File: config.mk
export PLATFORM = asap7
export DESIGN_NAME = button_debouncer
export DESIGN_NICKNAME = d
export VERILOG_FILES = /design/src/rtl/button_debouncer_pkg.sv /design/src/rtl/button_debouncer_sync_2ff.sv /design/src/rtl/button_debouncer.sv
export SDC_FILE = /design/constraint.sdc
export NUM_CORES = 1
export LEC_CHECK = 0
export BUFFER_PORTS_ARGS = -buffer_cell BUFx2_ASAP7_75t_R
export CORE_ASPECT_RATIO = 1.25
export CORE_MARGIN = 3
export CORE_UTILIZATION = 50
export CORNER = TC
export DETAILED_ROUTE_END_ITERATION = 8
export PLACE_DENSITY = 0.69
export SLEW_MARGIN = 20
export SYNTH_ARGS = -nofsm -noshare
export SYNTH_HDL_FRONTEND = slang
export SYNTH_SLANG_ARGS = --single-unit
File: constraint.sdc
# times in ps, capacitances in fF
create_clock -name clock -period 360 [get_ports clock]
set_input_delay 18 -clock clock [delete_from_list [all_inputs] [get_ports clock]]
set_output_delay 18 -clock clock [all_outputs]
set_load 2 [all_outputs]
File: src/rtl/button_debouncer_pkg.sv
// Shared constants for pushbutton conditioning: state encodings, button
// polarity and default debounce lengths.
package button_debouncer_pkg;

    // 2-bit state encoding; bit 0 tracks "new level is low/pressed side"
    typedef enum logic [1:0] {
        REL_STABLE = 2'b00,
        PRESS_WAIT = 2'b01,
        REL_WAIT   = 2'b10,
        PRS_STABLE = 2'b11
    } db_state_t;

    // Pushbuttons are active-low on the board; the pulse FSM uses these too
    localparam logic BTN_PRESSED  = 1'b0;
    localparam logic BTN_RELEASED = 1'b1;

    // 10 ms at 50 MHz for hardware, a short window for simulation
    localparam int DEBOUNCE_CYCLES_HW  = 500000;
    localparam int DEBOUNCE_CYCLES_SIM = 4;

endpackage

File: src/rtl/button_debouncer_sync_2ff.sv
// Two-flop synchroniser for asynchronous board inputs (buttons, switches).
module sync_2ff #(
    parameter logic RESET_VALUE = 1'b1
) (
    input  logic clock,
    input  logic reset,
    input  logic d,
    output logic q
);

    logic s1;
    logic s2;

    // Shift the async input through two flops; reset to the idle level
    always_ff @(posedge clock) begin
        if (reset) begin
            s1 <= RESET_VALUE;
            s2 <= RESET_VALUE;
        end else begin
            s1 <= d;
            s2 <= s1;
        end
    end

    assign q = s2;

endmodule

File: src/rtl/button_debouncer.sv
// Pushbutton conditioning: synchronise the raw active-low pin, require the
// new level to hold for DEBOUNCE_CYCLES+1 synchronised edges, then emit a
// clean level plus one-cycle press/release strobes.
module button_debouncer
    import button_debouncer_pkg::*;
#(
    parameter int DEBOUNCE_CYCLES = DEBOUNCE_CYCLES_HW,
    parameter int CNT_WIDTH       = 20
) (
    input  logic clock,
    input  logic reset,
    input  logic button_raw,
    output logic button_clean,
    output logic press_pulse,
    output logic release_pulse
);

    // Terminal count: entry edge plus DEBOUNCE_CYCLES counting edges
    localparam logic [CNT_WIDTH-1:0] CNT_LAST = CNT_WIDTH'(DEBOUNCE_CYCLES - 1);

    logic                 s2;
    db_state_t            state;
    logic [CNT_WIDTH-1:0] cnt;

    // Idle level of the button is released, so the synchroniser resets high
    sync_2ff #(
        .RESET_VALUE(BTN_RELEASED)
    ) u_sync (
        .clock(clock),
        .reset(reset),
        .d    (button_raw),
        .q    (s2)
    );

    // Debounce FSM with registered level and strobes; cnt only moves in WAIT
    always_ff @(posedge clock) begin
        if (reset) begin
            state         <= REL_STABLE;
            cnt           <= '0;
            button_clean  <= BTN_RELEASED;
            press_pulse   <= 1'b0;
            release_pulse <= 1'b0;
        end else begin
            press_pulse   <= 1'b0;
            release_pulse <= 1'b0;
            case (state)
                REL_STABLE: begin
                    button_clean <= BTN_RELEASED;
                    cnt          <= '0;
                    if (s2 == BTN_PRESSED) begin
                        state <= PRESS_WAIT;
                    end
                end
                PRESS_WAIT: begin
                    if (s2 == BTN_RELEASED) begin
                        state <= REL_STABLE;
                        cnt   <= '0;
                    end else if (cnt == CNT_LAST) begin
                        state        <= PRS_STABLE;
                        cnt          <= '0;
                        button_clean <= BTN_PRESSED;
                        press_pulse  <= 1'b1;
                    end else begin
                        cnt <= cnt + CNT_WIDTH'(1);
                    end
                end
                PRS_STABLE: begin
                    button_clean <= BTN_PRESSED;
                    cnt          <= '0;
                    if (s2 == BTN_RELEASED) begin
                        state <= REL_WAIT;
                    end
                end
                REL_WAIT: begin
                    if (s2 == BTN_PRESSED) begin
                        state <= PRS_STABLE;
                        cnt   <= '0;
                    end else if (cnt == CNT_LAST) begin
                        state         <= REL_STABLE;
                        cnt           <= '0;
                        button_clean  <= BTN_RELEASED;
                        release_pulse <= 1'b1;
                    end else begin
                        cnt <= cnt + CNT_WIDTH'(1);
                    end
                end
                default: begin
                    state        <= REL_STABLE;
                    cnt          <= '0;
                    button_clean <= BTN_RELEASED;
                end
            endcase
        end
    end

endmodule

==> After elaboration in Yosys (flattened, before gate mapping) <==
Cells that the tools add are included.
{ "totals": {"register_bits": 27, "in_bits": 3, "out_inout_bits": 3, "word_cells": 46} }
{ "op_classes": {"n_addsub": 1, "eq_ne": 12, "muxes": 17, "bitwise": 3, "reduce_logical": 6} }
{ "ops": {"columns": ["cell", "n"], "rows": [
  ["20-bit 2-to-1 mux", 3],
  ["20-bit one-hot mux with 3 select lines", 1],
  ["20-bit by 1-bit adder with 20-bit output (second input constant)", 1],
  ["20-bit by 19-bit == test with 1-bit output (second input constant)", 1],
  ["2-bit 2-to-1 mux", 6],
  ["2-bit inequality test (second input constant)", 4],
  ["2-bit one-hot mux with 4 select lines", 1],
  ["4-bit AND reduction", 2],
  ["3-bit OR reduction", 2],
  ["1-bit 2-to-1 mux", 5],
  ["2-bit == test (second input constant)", 2],
  ["2-bit by 1-bit inequality test with 1-bit output (second input constant)", 2],
  ["1-bit one-hot mux with 4 select lines", 1],
  ["3-bit by 2-bit inequality test with 1-bit output (second input constant)", 1],
  ["3-bit inequality test (second input constant)", 1],
  ["1-bit inverter", 3],
  ["2-bit by 1-bit == test with 1-bit output (second input constant)", 1],
  ["2-bit zero test", 1],
  ["2-bit OR reduction", 1]
]} }

==> Depth between registers and ports, before layout <==
Gate-level depths: netlist of run 1.
{ "logic_depth": {"depth_word": 4, "mapped_depth": 7, "ltp_nobuf": 5} }

==> Cells and area by module <==
A second synthesis of run 1 with hierarchy kept.
{ "hier_totals": {"hier_cells": 121, "area_unflattened_um2": 16.767} }
{ "by_module_without_submodules": {"columns": ["mod", "instances", "cells_each", "area_per_inst_um2", "seq_area_each_um2"], "rows": [
  ["button_debouncer", 1, 115, 15.761, 7.290],
  ["sync_2ff", 1, 6, 1.006, 0.583]
]} }

==> Worst setup path before layout of run 1 <==
OpenSTA, ideal clock, no wires.
{ "synth_path": {"path_type": "register to register", "start": "register cnt[0]", "end": "register cnt[17]", "setup_time_ps": 14.5, "t_arrival_ps": 281.2, "t_required_ps": 345.5, "setup_slack_ps": 64.4, "stages_incl_launch_ff": 8, "path_buffers": 2, "period_less_slack_ps": 295.6, "path_cell_list": "DFFHQNx1 OR5x1 BUFx6f OR3x1 BUFx6f OR4x1 XOR2x2 AND2x4"} }
{ "synth_via": {"elab_chain_len": 4, "word_cells_on_any_way": 6, "classes_between": "add/sub: 1; eq/ne: 1; mux: 4"} }
{ "synth_rtl": {"columns": ["item", "line_no", "text"], "rows": [
  ["start, declared", "button_debouncer.sv:23", "logic [CNT_WIDTH-1:0] cnt;"],
  ["start signal, assigned", "button_debouncer.sv:64", "cnt <= cnt + CNT_WIDTH'(1);"],
  ["start signal, assigned", "button_debouncer.sv:84", "cnt <= cnt + CNT_WIDTH'(1);"],
  ["20-bit by 1-bit adder with 20-bit output / 20-bit by 19-bit == test with 1-bit output (equally long branches)", null, null],
  ["20-bit 2-to-1 mux *", "button_debouncer.sv:58, button_debouncer.sv:78", null],
  ["20-bit 2-to-1 mux (on tied branches)", "button_debouncer.sv:55, button_debouncer.sv:75", null],
  ["20-bit one-hot mux with 3 select lines *", "button_debouncer.sv:46", "case (state)"]
]} }
Mark *: on every way between the ends. The rest lies on a longest branch, timed or not.
A chain may end at the register's enable or synchronous reset.

==> Worst setup path after layout of run 1 <==
{ "layout_path": {"start": "register cnt[12]", "end": "register cnt[19]"} }
The elaborated chain is that of the path after synthesis.

==> results.py, run 1 <==
metrics = {
    "outcome": {
        "status": "finished, final reports clean",
    },
    "pwr": {
        "leakage_power_nw": 16.0,
        "power_density_nw_per_um2": 6830,
        "totalPowerFinal_mw": 0.127,
        "vdd_drop_max_v": 0.00318,
    },
    "sta": {
        "relSlewSlack": 0.377,
        "hold_violations": 0,
        "hold_ws_ps": 6.71,
        "slew_viol_final": 0,
        "setup_viol": 0,
        "timing.setup.tns_ps": 0,
        "max_freq_mhz": 3100,
        "rsz0062_at_grt": "false",
        "post_layout_minimum_cycle_time_ps": 322,
        "finalClockSkew_ps": 4.69,
        "max_slew.worst_pin.slew_ps": 199,
        "min_period_over_period": 0.895,
    },
    "synthesis": {
        "syn_nets": 123,
        "synth_area_um2": 16.7,
        "synth-seq-cells": 27,
        "synthesis.yosys.warnings": 1,
        "synth_cells": 120,
        "synth_top_flop_cell": "DFFHQNx1_ASAP7_75t_R",
        "synthTopCellsByArea": "DFFHQNx1_ASAP7_75t_R (47%), AND3x1_ASAP7_75t_R (7.3%), NAND2x1_ASAP7_75t_R (7.3%), OR3x1_ASAP7_75t_R (5.2%), XOR2x2_ASAP7_75t_R (3.8%)",
        "ys_top_cells_by_count": "DFFHQNx1_ASAP7_75t_R (27), AND3x1_ASAP7_75t_R (14), NAND2x1_ASAP7_75t_R (14)",
        "post_synthesis_cell_type_count": 26,
        "yosysTopAreaCell": "DFFHQNx1_ASAP7_75t_R",
        "ys_async_sr_fraction": 0,
        "synth_area_per_cell_um2": 0.139,
        "yosys.cell_count.top_type": "DFFHQNx1_ASAP7_75t_R",
        "synth_top_area_share": 0.472,
        "sequential_to_total_area_share_from_yosys_stat": 0.472,
    },
    "clock_network": {
        "cts_tree": "built",
        "clock-sinks": 27,
        "numCtsBuffers": 3,
        "postCtsHoldBufs": 4,
        "ctsResizeCount": 0,
        "cts_root_buffer": "BUFx2_ASAP7_75t_R",
        "cts_buffer_depth": 2,
        "clock_transition_at_the_registers_of_the_reported_paths_ps": 42,
        "worst_skew_pair.late_latency_ps": 50,
        "ctsHtreeMaxLevel": 1,
        "total_setup_buffers_inserted_after_cts": 0,
    },
    "worst_setup_path": {
        "worst_setup_path_start_kind": "flip-flop",
        "r2r_setup_slack_ps": 38,
        "path_class": "flip-flop to flip-flop",
        "timing.critical_path.required_ps": 411,
        "critical_path.endpoint_type": "flip-flop",
        "timing.critical_path.fanout_max": 20,
        "data_arrival_time_of_the_critical_path_ps": 373,
        "ff2ff_path_depth": 5,
    },
    "floorplan": {
        "floorplan.core_area_um2": 31.9,
        "row_count": 23,
        "dieArea_um2": 139,
        "design.portCount": 6,
        "die_height_um": 12.5,
        "fp.dieW_um": 11.2,
        "start_util": 0.524,
    },
    "finish": {
        "syn_to_final_growth_pct": 11.4,
        "drive_above_1_share": 0.262,
        "num_antenna_cells": 0,
        "layout.cells.non_filler": 176,
        "net_count_reported_at_finish": 134,
        "fillerInstances": 175,
        "post_layout_inst_area_um2": 18.6,
    },
    "routing": {
        "detailroute.via_count": 983,
        "drt-pass1-iter-count": 2,
        "drtIter0Drc": 16,
        "post_drt_wl_per_cell_um": 1.30,
        "wl_m3_um": 119,
        "m2Wirelength_um": 89,
        "routed_via_density": 5.59,
        "post-route-drc-count": 0,
        "finalWirelength_um": 228,
        "final_antenna_net_count": 0,
        "wl_m4_um": 13,
        "topRoutingLayerUsed": "M5",
    },
    "global_route": {
        "grt_max_degree": 21,
        "groute.usage.overall": 0.0210,
        "first_pass_grt_wire_length_um": 388,
        "first_global_vias": 995,
        "grt.overflow.total": 0,
    },
    "job": {
        "max_cap_violations": 0,
    },
    "min_path": {
        "hold_class": "primary input to flip-flop",
        "worst_hold_path.num_cells": 4,
    },
    "placed_design": {
        "placedCellCount": 168,
        "io_buffer_count": 5,
        "detailed_place.area_um2": 18.0,
        "gp_congestion": 0.465,
        "hpwl_um": 175,
    },
}
area by class of cell:
type	count	area (µm²)	area share
inverter	11	0.481	0.0259
clock buffer	4	0.292	0.0157
tap	46	1.34	0.0721
multi-input combinational	78	7.87	0.423
sequential	27	7.87	0.423
timing repair buffer	10	0.744	0.0400
metal layers:
layer / vias up / GRT usage
M1: 426 / -
M2: 527 / 0.0384
M3: 21 / 0.0457
M4: 9 / 0.0104
M5: 0 / 0.00701
M6: 0 / 0
M7: - / 0
sequential cells by signal (all words and copies together), names as in the netlist:
signal and count:
button_clean 1, cnt 20, press_pulse 1, release_pulse 1, state 2, u_sync.q 1, u_sync.s1 1
metrics by stage:
stage / util / setup WS [ps]
detailed placement: 0.566 / 42.9
floorplan: - / 64.4
finish: 0.584 / 37.9
global placement: 0.566 / 46.0
global route: 0.584 / 29.8
CTS: 0.584 / 38.6
placed cells by master, fill, tap and decap left out:
| cell type | count |
|---|---|
| AND2x2_ASAP7_75t_R | 6 |
| AND2x4_ASAP7_75t_R | 1 |
| AND3x1_ASAP7_75t_R | 14 |
| AND4x1_ASAP7_75t_R | 4 |
| AND4x2_ASAP7_75t_R | 1 |
| AND5x1_ASAP7_75t_R | 1 |
| AO21x1_ASAP7_75t_R | 1 |
| AO221x1_ASAP7_75t_R | 1 |
| AO22x1_ASAP7_75t_R | 1 |
| AO32x1_ASAP7_75t_R | 1 |
| AOI211x1_ASAP7_75t_R | 1 |
| BUFx2_ASAP7_75t_R | 13 |
| BUFx3_ASAP7_75t_R | 1 |
| DFFHQNx1_ASAP7_75t_R | 27 |
| INVx1_ASAP7_75t_R | 11 |
| NAND2x1_ASAP7_75t_R | 14 |
| NOR2x1_ASAP7_75t_R | 1 |
| NOR3x1_ASAP7_75t_R | 1 |
| OAI21x1_ASAP7_75t_R | 4 |
| OR2x2_ASAP7_75t_R | 6 |
| OR2x4_ASAP7_75t_R | 1 |
| OR3x1_ASAP7_75t_R | 10 |
| OR4x1_ASAP7_75t_R | 3 |
| OR5x1_ASAP7_75t_R | 1 |
| XNOR2x2_ASAP7_75t_R | 1 |
| XOR2x2_ASAP7_75t_R | 4 |
where the power goes:
group          internal [mW]  switching [mW]  total, mW
logic                0.00120         0.00104    0.00225
clock network         0.0114          0.0249     0.0362
registers             0.0881        0.000352     0.0885
total                  0.101          0.0262      0.127
cell families (layout without fill, tap and decap cells):
kind of cell    after synthesis  count (layout)  share of synthesized area
compound gates                9               9                     0.0672
simple gates                 64              64                      0.356
xor+xnor                      5               5                     0.0480
buf+inv                      15              25                     0.0568
flops                        27              27                      0.472
path summary, 6_finish.rpt:
path	from	end
worst min-delay path	reset	u_sync.q$_SDFF_PP1_
worst min register to register	u_sync.s1$_SDFF_PP1_	u_sync.q$_SDFF_PP1_
worst max register to register	cnt[12]$_SDFF_PP0_	cnt[19]$_SDFF_PP0_
worst max-delay path	cnt[12]$_SDFF_PP0_	cnt[19]$_SDFF_PP0_
worst max-delay path, stage by stage, from the launching register on:
cell                  delay (ps)
DFFHQNx1_ASAP7_75t_R          74
AND4x1_ASAP7_75t_R            36
AND5x1_ASAP7_75t_R            42
AND4x2_ASAP7_75t_R            47
AOI211x1_ASAP7_75t_R          61
AND2x2_ASAP7_75t_R            58
No activity file was read; power rests on OpenSTA's default activity.
==> run 2: changes to the inputs <==
--- a/config.mk
+++ b/config.mk
@@ -6,12 +6,15 @@
 export NUM_CORES = 1
 export LEC_CHECK = 0
 export BUFFER_PORTS_ARGS = -buffer_cell BUFx2_ASAP7_75t_R
+export CELL_PAD_IN_SITES_DETAIL_PLACEMENT = 1
+export CELL_PAD_IN_SITES_GLOBAL_PLACEMENT = 2
 export CORE_ASPECT_RATIO = 1.25
 export CORE_MARGIN = 3
-export CORE_UTILIZATION = 50
+export CORE_UTILIZATION = 40
 export CORNER = TC
 export DETAILED_ROUTE_END_ITERATION = 8
-export PLACE_DENSITY = 0.69
+export GPL_TIMING_DRIVEN = 0
+export PLACE_DENSITY_LB_ADDON = 0.1
 export SLEW_MARGIN = 20
 export SYNTH_ARGS = -nofsm -noshare
 export SYNTH_HDL_FRONTEND = slang
==> run 2 against run 1 <==
Clock skew is 2.2 ps higher. Sequential share of layout area is 1.9 points lower. Flip-flop and latch count stayed put. Clock power is 80% higher. Global-route usage hardly changed. Combinational power is 3% higher. Sequential power hardly changed. Register-to-register slack better by 4 ps. Setup slack better by 4.5 ps.
==> results.py, run 2 (same netlist as run 1, synthesis figures left out) <==
metrics = {
    "outcome": {
        "status": "finished, final reports clean",
    },
    "placed_design": {
        "gp_congestion": 0.481,
        "io_buffer_count": 5,
        "hpwl_um": 196,
    },
    "worst_setup_path": {
        "timing.critical_path.required_ps": 403,
        "data_arrival_time_of_the_critical_path_ps": 360,
        "worst_setup_path_start_kind": "flip-flop",
        "slowest_stage": "DFFHQNx1_ASAP7_75t_R",
        "cp_cell_sequence": "OR5x1, BUFx6f, OR3x1, BUFx6f, OR4x1, XOR2x2, AND2x4",
        "slowest_delay_ps": 76,
        "critical_path.endpoint_type": "flip-flop",
        "path_class": "flip-flop to flip-flop",
        "timing.critical_path.fanout_max": 8,
        "crit_top_cell": "BUFx6f_ASAP7_75t_R",
        "ff2ff_path_depth": 7,
    },
    "routing": {
        "final_antenna_net_count": 0,
        "post_drt_wl_per_cell_um": 1.39,
        "m2Wirelength_um": 99,
        "detailroute.via_count": 990,
        "routed_via_density": 5.41,
        "post-route-drc-count": 0,
        "topRoutingLayerUsed": "M5",
        "drtIter0Drc": 25,
        "wl_m4_um": 16,
        "wl_m3_um": 132,
        "drt-pass1-iter-count": 2,
        "finalWirelength_um": 254,
    },
    "global_route": {
        "first_pass_grt_wire_length_um": 438,
        "grt.overflow.total": 0,
        "first_global_vias": 1063,
        "groute.usage.overall": 0.0211,
        "grt_max_degree": 17,
    },
    "sta": {
        "hold_violations": 0,
        "max_freq_mhz": 3150,
        "relSlewSlack": 0.830,
        "max_slew.worst_pin.slew_ps": 54.3,
        "finalClockSkew_ps": 6.88,
        "setup_viol": 0,
        "timing.setup.tns_ps": 0,
        "rsz0062_at_grt": "false",
        "slew_viol_final": 0,
        "min_period_over_period": 0.882,
        "post_layout_minimum_cycle_time_ps": 318,
    },
    "finish": {
        "largestRegisters": "cnt x20, state x2",
        "net_count_reported_at_finish": 137,
        "syn_to_final_growth_pct": 16.6,
        "drive_above_1_share": 0.278,
        "registers.top_by_ff_count": "cnt",
        "largest_register_ffs": 20,
        "num_antenna_cells": 0,
        "mostFrequentLayoutCell": "DFFHQNx1_ASAP7_75t_R",
        "final_cell_mix": "DFFHQNx1_ASAP7_75t_R (27), NAND2x1_ASAP7_75t_R (14), AND3x1_ASAP7_75t_R (14), BUFx2_ASAP7_75t_R (12), INVx1_ASAP7_75t_R (11)",
    },
    "min_path": {
        "worst_hold_path.num_cells": 4,
        "hold_class": "primary input to flip-flop",
    },
    "pwr": {
        "power_density_nw_per_um2": 8000,
        "vdd_drop_max_v": 0.00381,
        "totalPowerFinal_mw": 0.156,
        "leakage_power_nw": 17.7,
    },
    "floorplan": {
        "fp.dieW_um": 11.8,
        "floorplan.core_area_um2": 38.6,
        "design.portCount": 6,
        "dieArea_um2": 156,
        "row_count": 25,
        "die_height_um": 13.2,
        "start_util": 0.432,
    },
    "clock_network": {
        "clock_transition_at_the_registers_of_the_reported_paths_ps": 51,
        "cts_buffer_depth": 2,
        "cts_tree": "built",
        "numCtsBuffers": 3,
        "worst_skew_pair.late_latency_ps": 55,
        "cts_root_buffer": "BUFx2_ASAP7_75t_R",
        "ctsHtreeMaxLevel": 1,
        "ctsResizeCount": 0,
        "total_setup_buffers_inserted_after_cts": 0,
        "clock-sinks": 27,
    },
    "job": {
        "max_cap_violations": 0,
    },
}
-- run 2: worst paths after layout --
| check | startpoint | end | slack (ps) |
|---|---|---|---|
| max reg2reg | cnt[0]$_SDFF_PP0_ | cnt[17]$_SDFF_PP0_ | 42 |
| max | cnt[0]$_SDFF_PP0_ | cnt[17]$_SDFF_PP0_ | 42 |
| min reg2reg | u_sync.s1$_SDFF_PP1_ | u_sync.q$_SDFF_PP1_ | 43 |
| min | reset | u_sync.q$_SDFF_PP1_ | 3 |
-- run 2: routing by layer --
metal,global-route usage,vias up
M1,-,432
M2,0.0376,527
M3,0.0461,22
M4,0.0104,9
M5,0.00764,0
M6,0,0
M7,0,-
-- run 2: repair_timing --
action,CTS,global route
hold buffers,4,0
endpoints found under the setup margin,0,0
endpoints found under the hold margin,5,0
-- run 2: power breakdown --
part	internal, mW	switching, mW
clock	0.0361	0.0288
combinational	0.00123	0.00107
sequential	0.0881	0.000348
total	0.125	0.0302
-- run 2: worst max-delay path, delay by kind of cell (launching register included) --
kind	cells	cell delay, ps
xor gates and xnor gates	1	37
buffers and inverters	2	46
and+or+nand+nor	4	144
DFF	1	76
-- run 2: layout make-up --
cell class	instances	area, µm²
fillers	249	19.2
multi-input cells	78	7.87
clock buffers	4	0.656
flip-flops and latches	27	7.87
plain buffers	4	0.467
inverters	11	0.481
well taps	50	1.46
repair buffers	9	0.656
-- run 2: metrics by stage --
stage	worst slack (ps)	hold slack [ps]	std cells	util	area, µm²
2_1_floorplan	64.4	23.9	120	-	16.7
3_3_place_gp	55.5	44.6	175	0.479	18.5
3_5_place_dp	53.9	45.4	175	0.479	18.5
4_1_cts	43.3	3.24	183	0.504	19.5
5_1_grt	35.7	3.65	183	0.504	19.5
6_report	42.4	2.85	183	0.504	19.5
==> run 3: changes to the inputs <==
--- a/config.mk
+++ b/config.mk
@@ -10,10 +10,12 @@
 export CELL_PAD_IN_SITES_GLOBAL_PLACEMENT = 2
 export CORE_ASPECT_RATIO = 1.25
 export CORE_MARGIN = 3
-export CORE_UTILIZATION = 40
+export CORE_UTILIZATION = 42
 export CORNER = TC
+export CTS_BUF_LIST = BUFx8_ASAP7_75t_R
 export DETAILED_ROUTE_END_ITERATION = 8
 export GPL_TIMING_DRIVEN = 0
+export HOLD_SLACK_MARGIN = 15.0
 export PLACE_DENSITY_LB_ADDON = 0.1
 export SLEW_MARGIN = 20
 export SYNTH_ARGS = -nofsm -noshare
==> run 3 against run 2 <==
Core utilization up 1.2 points. Final area fell by 0.45%. Power down 5.3%. Sequential power increased by 1%. Flip-flop and latch count did not move. Clock skew decreased by 4.7 ps. Combinational power rose by 2%. Setup slack better by 11 ps. Register-to-register slack better by 11 ps. Clock power is 14% lower.
==> results.py, run 3 (same netlist as run 1, synthesis figures left out) <==
metrics = {
    "placed_design": {
        "detailed_place.area_um2": 18.5,
        "gp_congestion": 0.495,
        "io_buffer_count": 5,
        "place_ws_ps": 55.1,
        "placedCellCount": 175,
        "hpwl_um": 198,
    },
    "floorplan": {
        "dieArea_um2": 152,
        "fp.dieW_um": 11.6,
        "floorplan.core_area_um2": 37.5,
        "design.portCount": 6,
        "row_count": 25,
        "die_height_um": 13.0,
        "start_util": 0.445,
    },
    "routing": {
        "wl_m3_um": 138,
        "wl_m4_um": 19,
        "final_antenna_net_count": 0,
        "drt-pass1-iter-count": 2,
        "m2Wirelength_um": 96,
        "routed_via_density": 5.62,
        "detailroute.via_count": 1028,
        "post-route-drc-count": 0,
        "post_drt_wl_per_cell_um": 1.42,
        "finalWirelength_um": 260,
        "drtIter0Drc": 26,
    },
    "finish": {
        "largestRegisters": "cnt x20, state x2",
        "final_util": 0.516,
        "mostFrequentLayoutCell": "DFFHQNx1_ASAP7_75t_R",
        "layout.cells.non_filler": 183,
        "largest_register_ffs": 20,
        "net_count_reported_at_finish": 137,
        "post_layout_inst_area_um2": 19.4,
        "final_cell_mix": "DFFHQNx1_ASAP7_75t_R (27), NAND2x1_ASAP7_75t_R (14), AND3x1_ASAP7_75t_R (14), INVx1_ASAP7_75t_R (12), OR3x1_ASAP7_75t_R (10)",
        "registers.top_by_ff_count": "cnt",
        "drive_above_1_share": 0.271,
        "num_antenna_cells": 0,
        "syn_to_final_growth_pct": 16.1,
        "fillerInstances": 244,
    },
    "worst_setup_path": {
        "r2r_setup_slack_ps": 54,
        "crit-reg2reg-capture": "cnt[17]$_SDFF_PP0_",
        "worstSetupStartpoint": "cnt[0]$_SDFF_PP0_",
        "crit-reg2reg-launch": "cnt[0]$_SDFF_PP0_",
        "critPathCapture": "cnt[17]$_SDFF_PP0_",
        "path_class": "flip-flop to flip-flop",
        "ff2ff_path_depth": 7,
        "timing.critical_path.required_ps": 395,
        "worst_setup_path_start_kind": "flip-flop",
        "data_arrival_time_of_the_critical_path_ps": 342,
        "critical_path.endpoint_type": "flip-flop",
        "timing.critical_path.fanout_max": 8,
    },
    "clock_network": {
        "clock_transition_at_the_registers_of_the_reported_paths_ps": 18,
        "cts_buffer_depth": 2,
        "total_setup_buffers_inserted_after_cts": 0,
        "clock-sinks": 27,
        "cts_root_buffer": "BUFx8_ASAP7_75t_R",
        "cts_tree": "built",
        "numCtsBuffers": 3,
        "worst_skew_pair.late_latency_ps": 46,
        "ctsHtreeMaxLevel": 1,
    },
    "sta": {
        "timing.setup.tns_ps": 0,
        "setup_viol": 0,
        "min_period_over_period": 0.850,
        "max_slew.worst_pin.slew_ps": 51.8,
        "setup_slack_ps": 53.8,
        "slew_viol_final": 0,
        "hold_ws_ps": 17.6,
        "max_freq_mhz": 3270,
        "relSlewSlack": 0.838,
        "post_layout_minimum_cycle_time_ps": 306,
        "hold_violations": 0,
        "finalClockSkew_ps": 2.22,
        "rsz0062_at_grt": "false",
    },
    "global_route": {
        "grt_max_degree": 15,
        "grt.overflow.total": 0,
        "first_global_vias": 1030,
        "groute.usage.overall": 0.0223,
        "first_pass_grt_wire_length_um": 445,
    },
    "pwr": {
        "totalPowerFinal_mw": 0.147,
        "leakage_power_nw": 17.5,
        "vdd_drop_max_v": 0.00325,
        "power_density_nw_per_um2": 7610,
    },
    "job": {
        "max_cap_violations": 0,
    },
    "outcome": {
        "status": "finished, final reports clean",
    },
    "min_path": {
        "hold_class": "primary input to flip-flop",
    },
}
-- run 3: final cells by class --
| type | count | area (µm²) | share of cell area |
|---|---|---|---|
| timing repair buffer | 9 | 0.656 | 0.0339 |
| inverter | 11 | 0.481 | 0.0248 |
| tap | 50 | 1.46 | 0.0752 |
| buffer | 4 | 0.467 | 0.0241 |
| clock inverter | 1 | 0.0437 | 0.00226 |
| sequential | 27 | 7.87 | 0.406 |
| clock buffer | 3 | 0.525 | 0.0271 |
| multi-input combinational | 78 | 7.87 | 0.406 |
-- run 3: how the worst min path moves through the flow --
stage | start | end | slack (ps) | cells after the start
3_3_place_gp | button_raw | u_sync.s1$_SDFF_PP1_ | 45 | 2
4_1_cts | reset | u_sync.q$_SDFF_PP1_ | 17 | 4
3_5_place_dp | button_raw | u_sync.s1$_SDFF_PP1_ | 45 | 2
2_1_floorplan | reset | u_sync.q$_SDFF_PP1_ | 24 | 2
5_1_grt | reset | u_sync.q$_SDFF_PP1_ | 19 | 4
6_report | reset | u_sync.q$_SDFF_PP1_ | 18 | 4
-- run 3: timing repair --
item                                    CTS  global route
endpoints found under the setup margin    0             0
endpoints found under the hold margin     6             0
hold buffers                              4             0
gates resized for setup                   0             0
-- run 3: power breakdown --
| group | leakage [nW] | internal (mW) | switching, mW | total [mW] |
|---|---|---|---|---|
| combinational | 10.8 | 0.00123 | 0.00111 | 0.00235 |
| sequential | 5.90 | 0.0890 | 0.000372 | 0.0894 |
| clock | 0.742 | 0.0291 | 0.0266 | 0.0557 |
-- run 3: critical path, cell delays in order, from the launching register on --
cell and delay, ps:
DFFHQNx1_ASAP7_75t_R 68, OR5x1_ASAP7_75t_R 52, BUFx6f_ASAP7_75t_R 24, OR3x1_ASAP7_75t_R 30
BUFx6f_ASAP7_75t_R 22, OR4x1_ASAP7_75t_R 43, XOR2x2_ASAP7_75t_R 37, AND2x4_ASAP7_75t_R 18
-- run 3: layer usage --
layer	vias to the layer above	track usage	part of all wire
M1	432	-	-
M2	562	0.0399	0.37
M3	27	0.0479	0.53
M4	7	0.0112	0.073
M5	0	0.00883	0.019
M6	0	0	0
M7	-	0	0
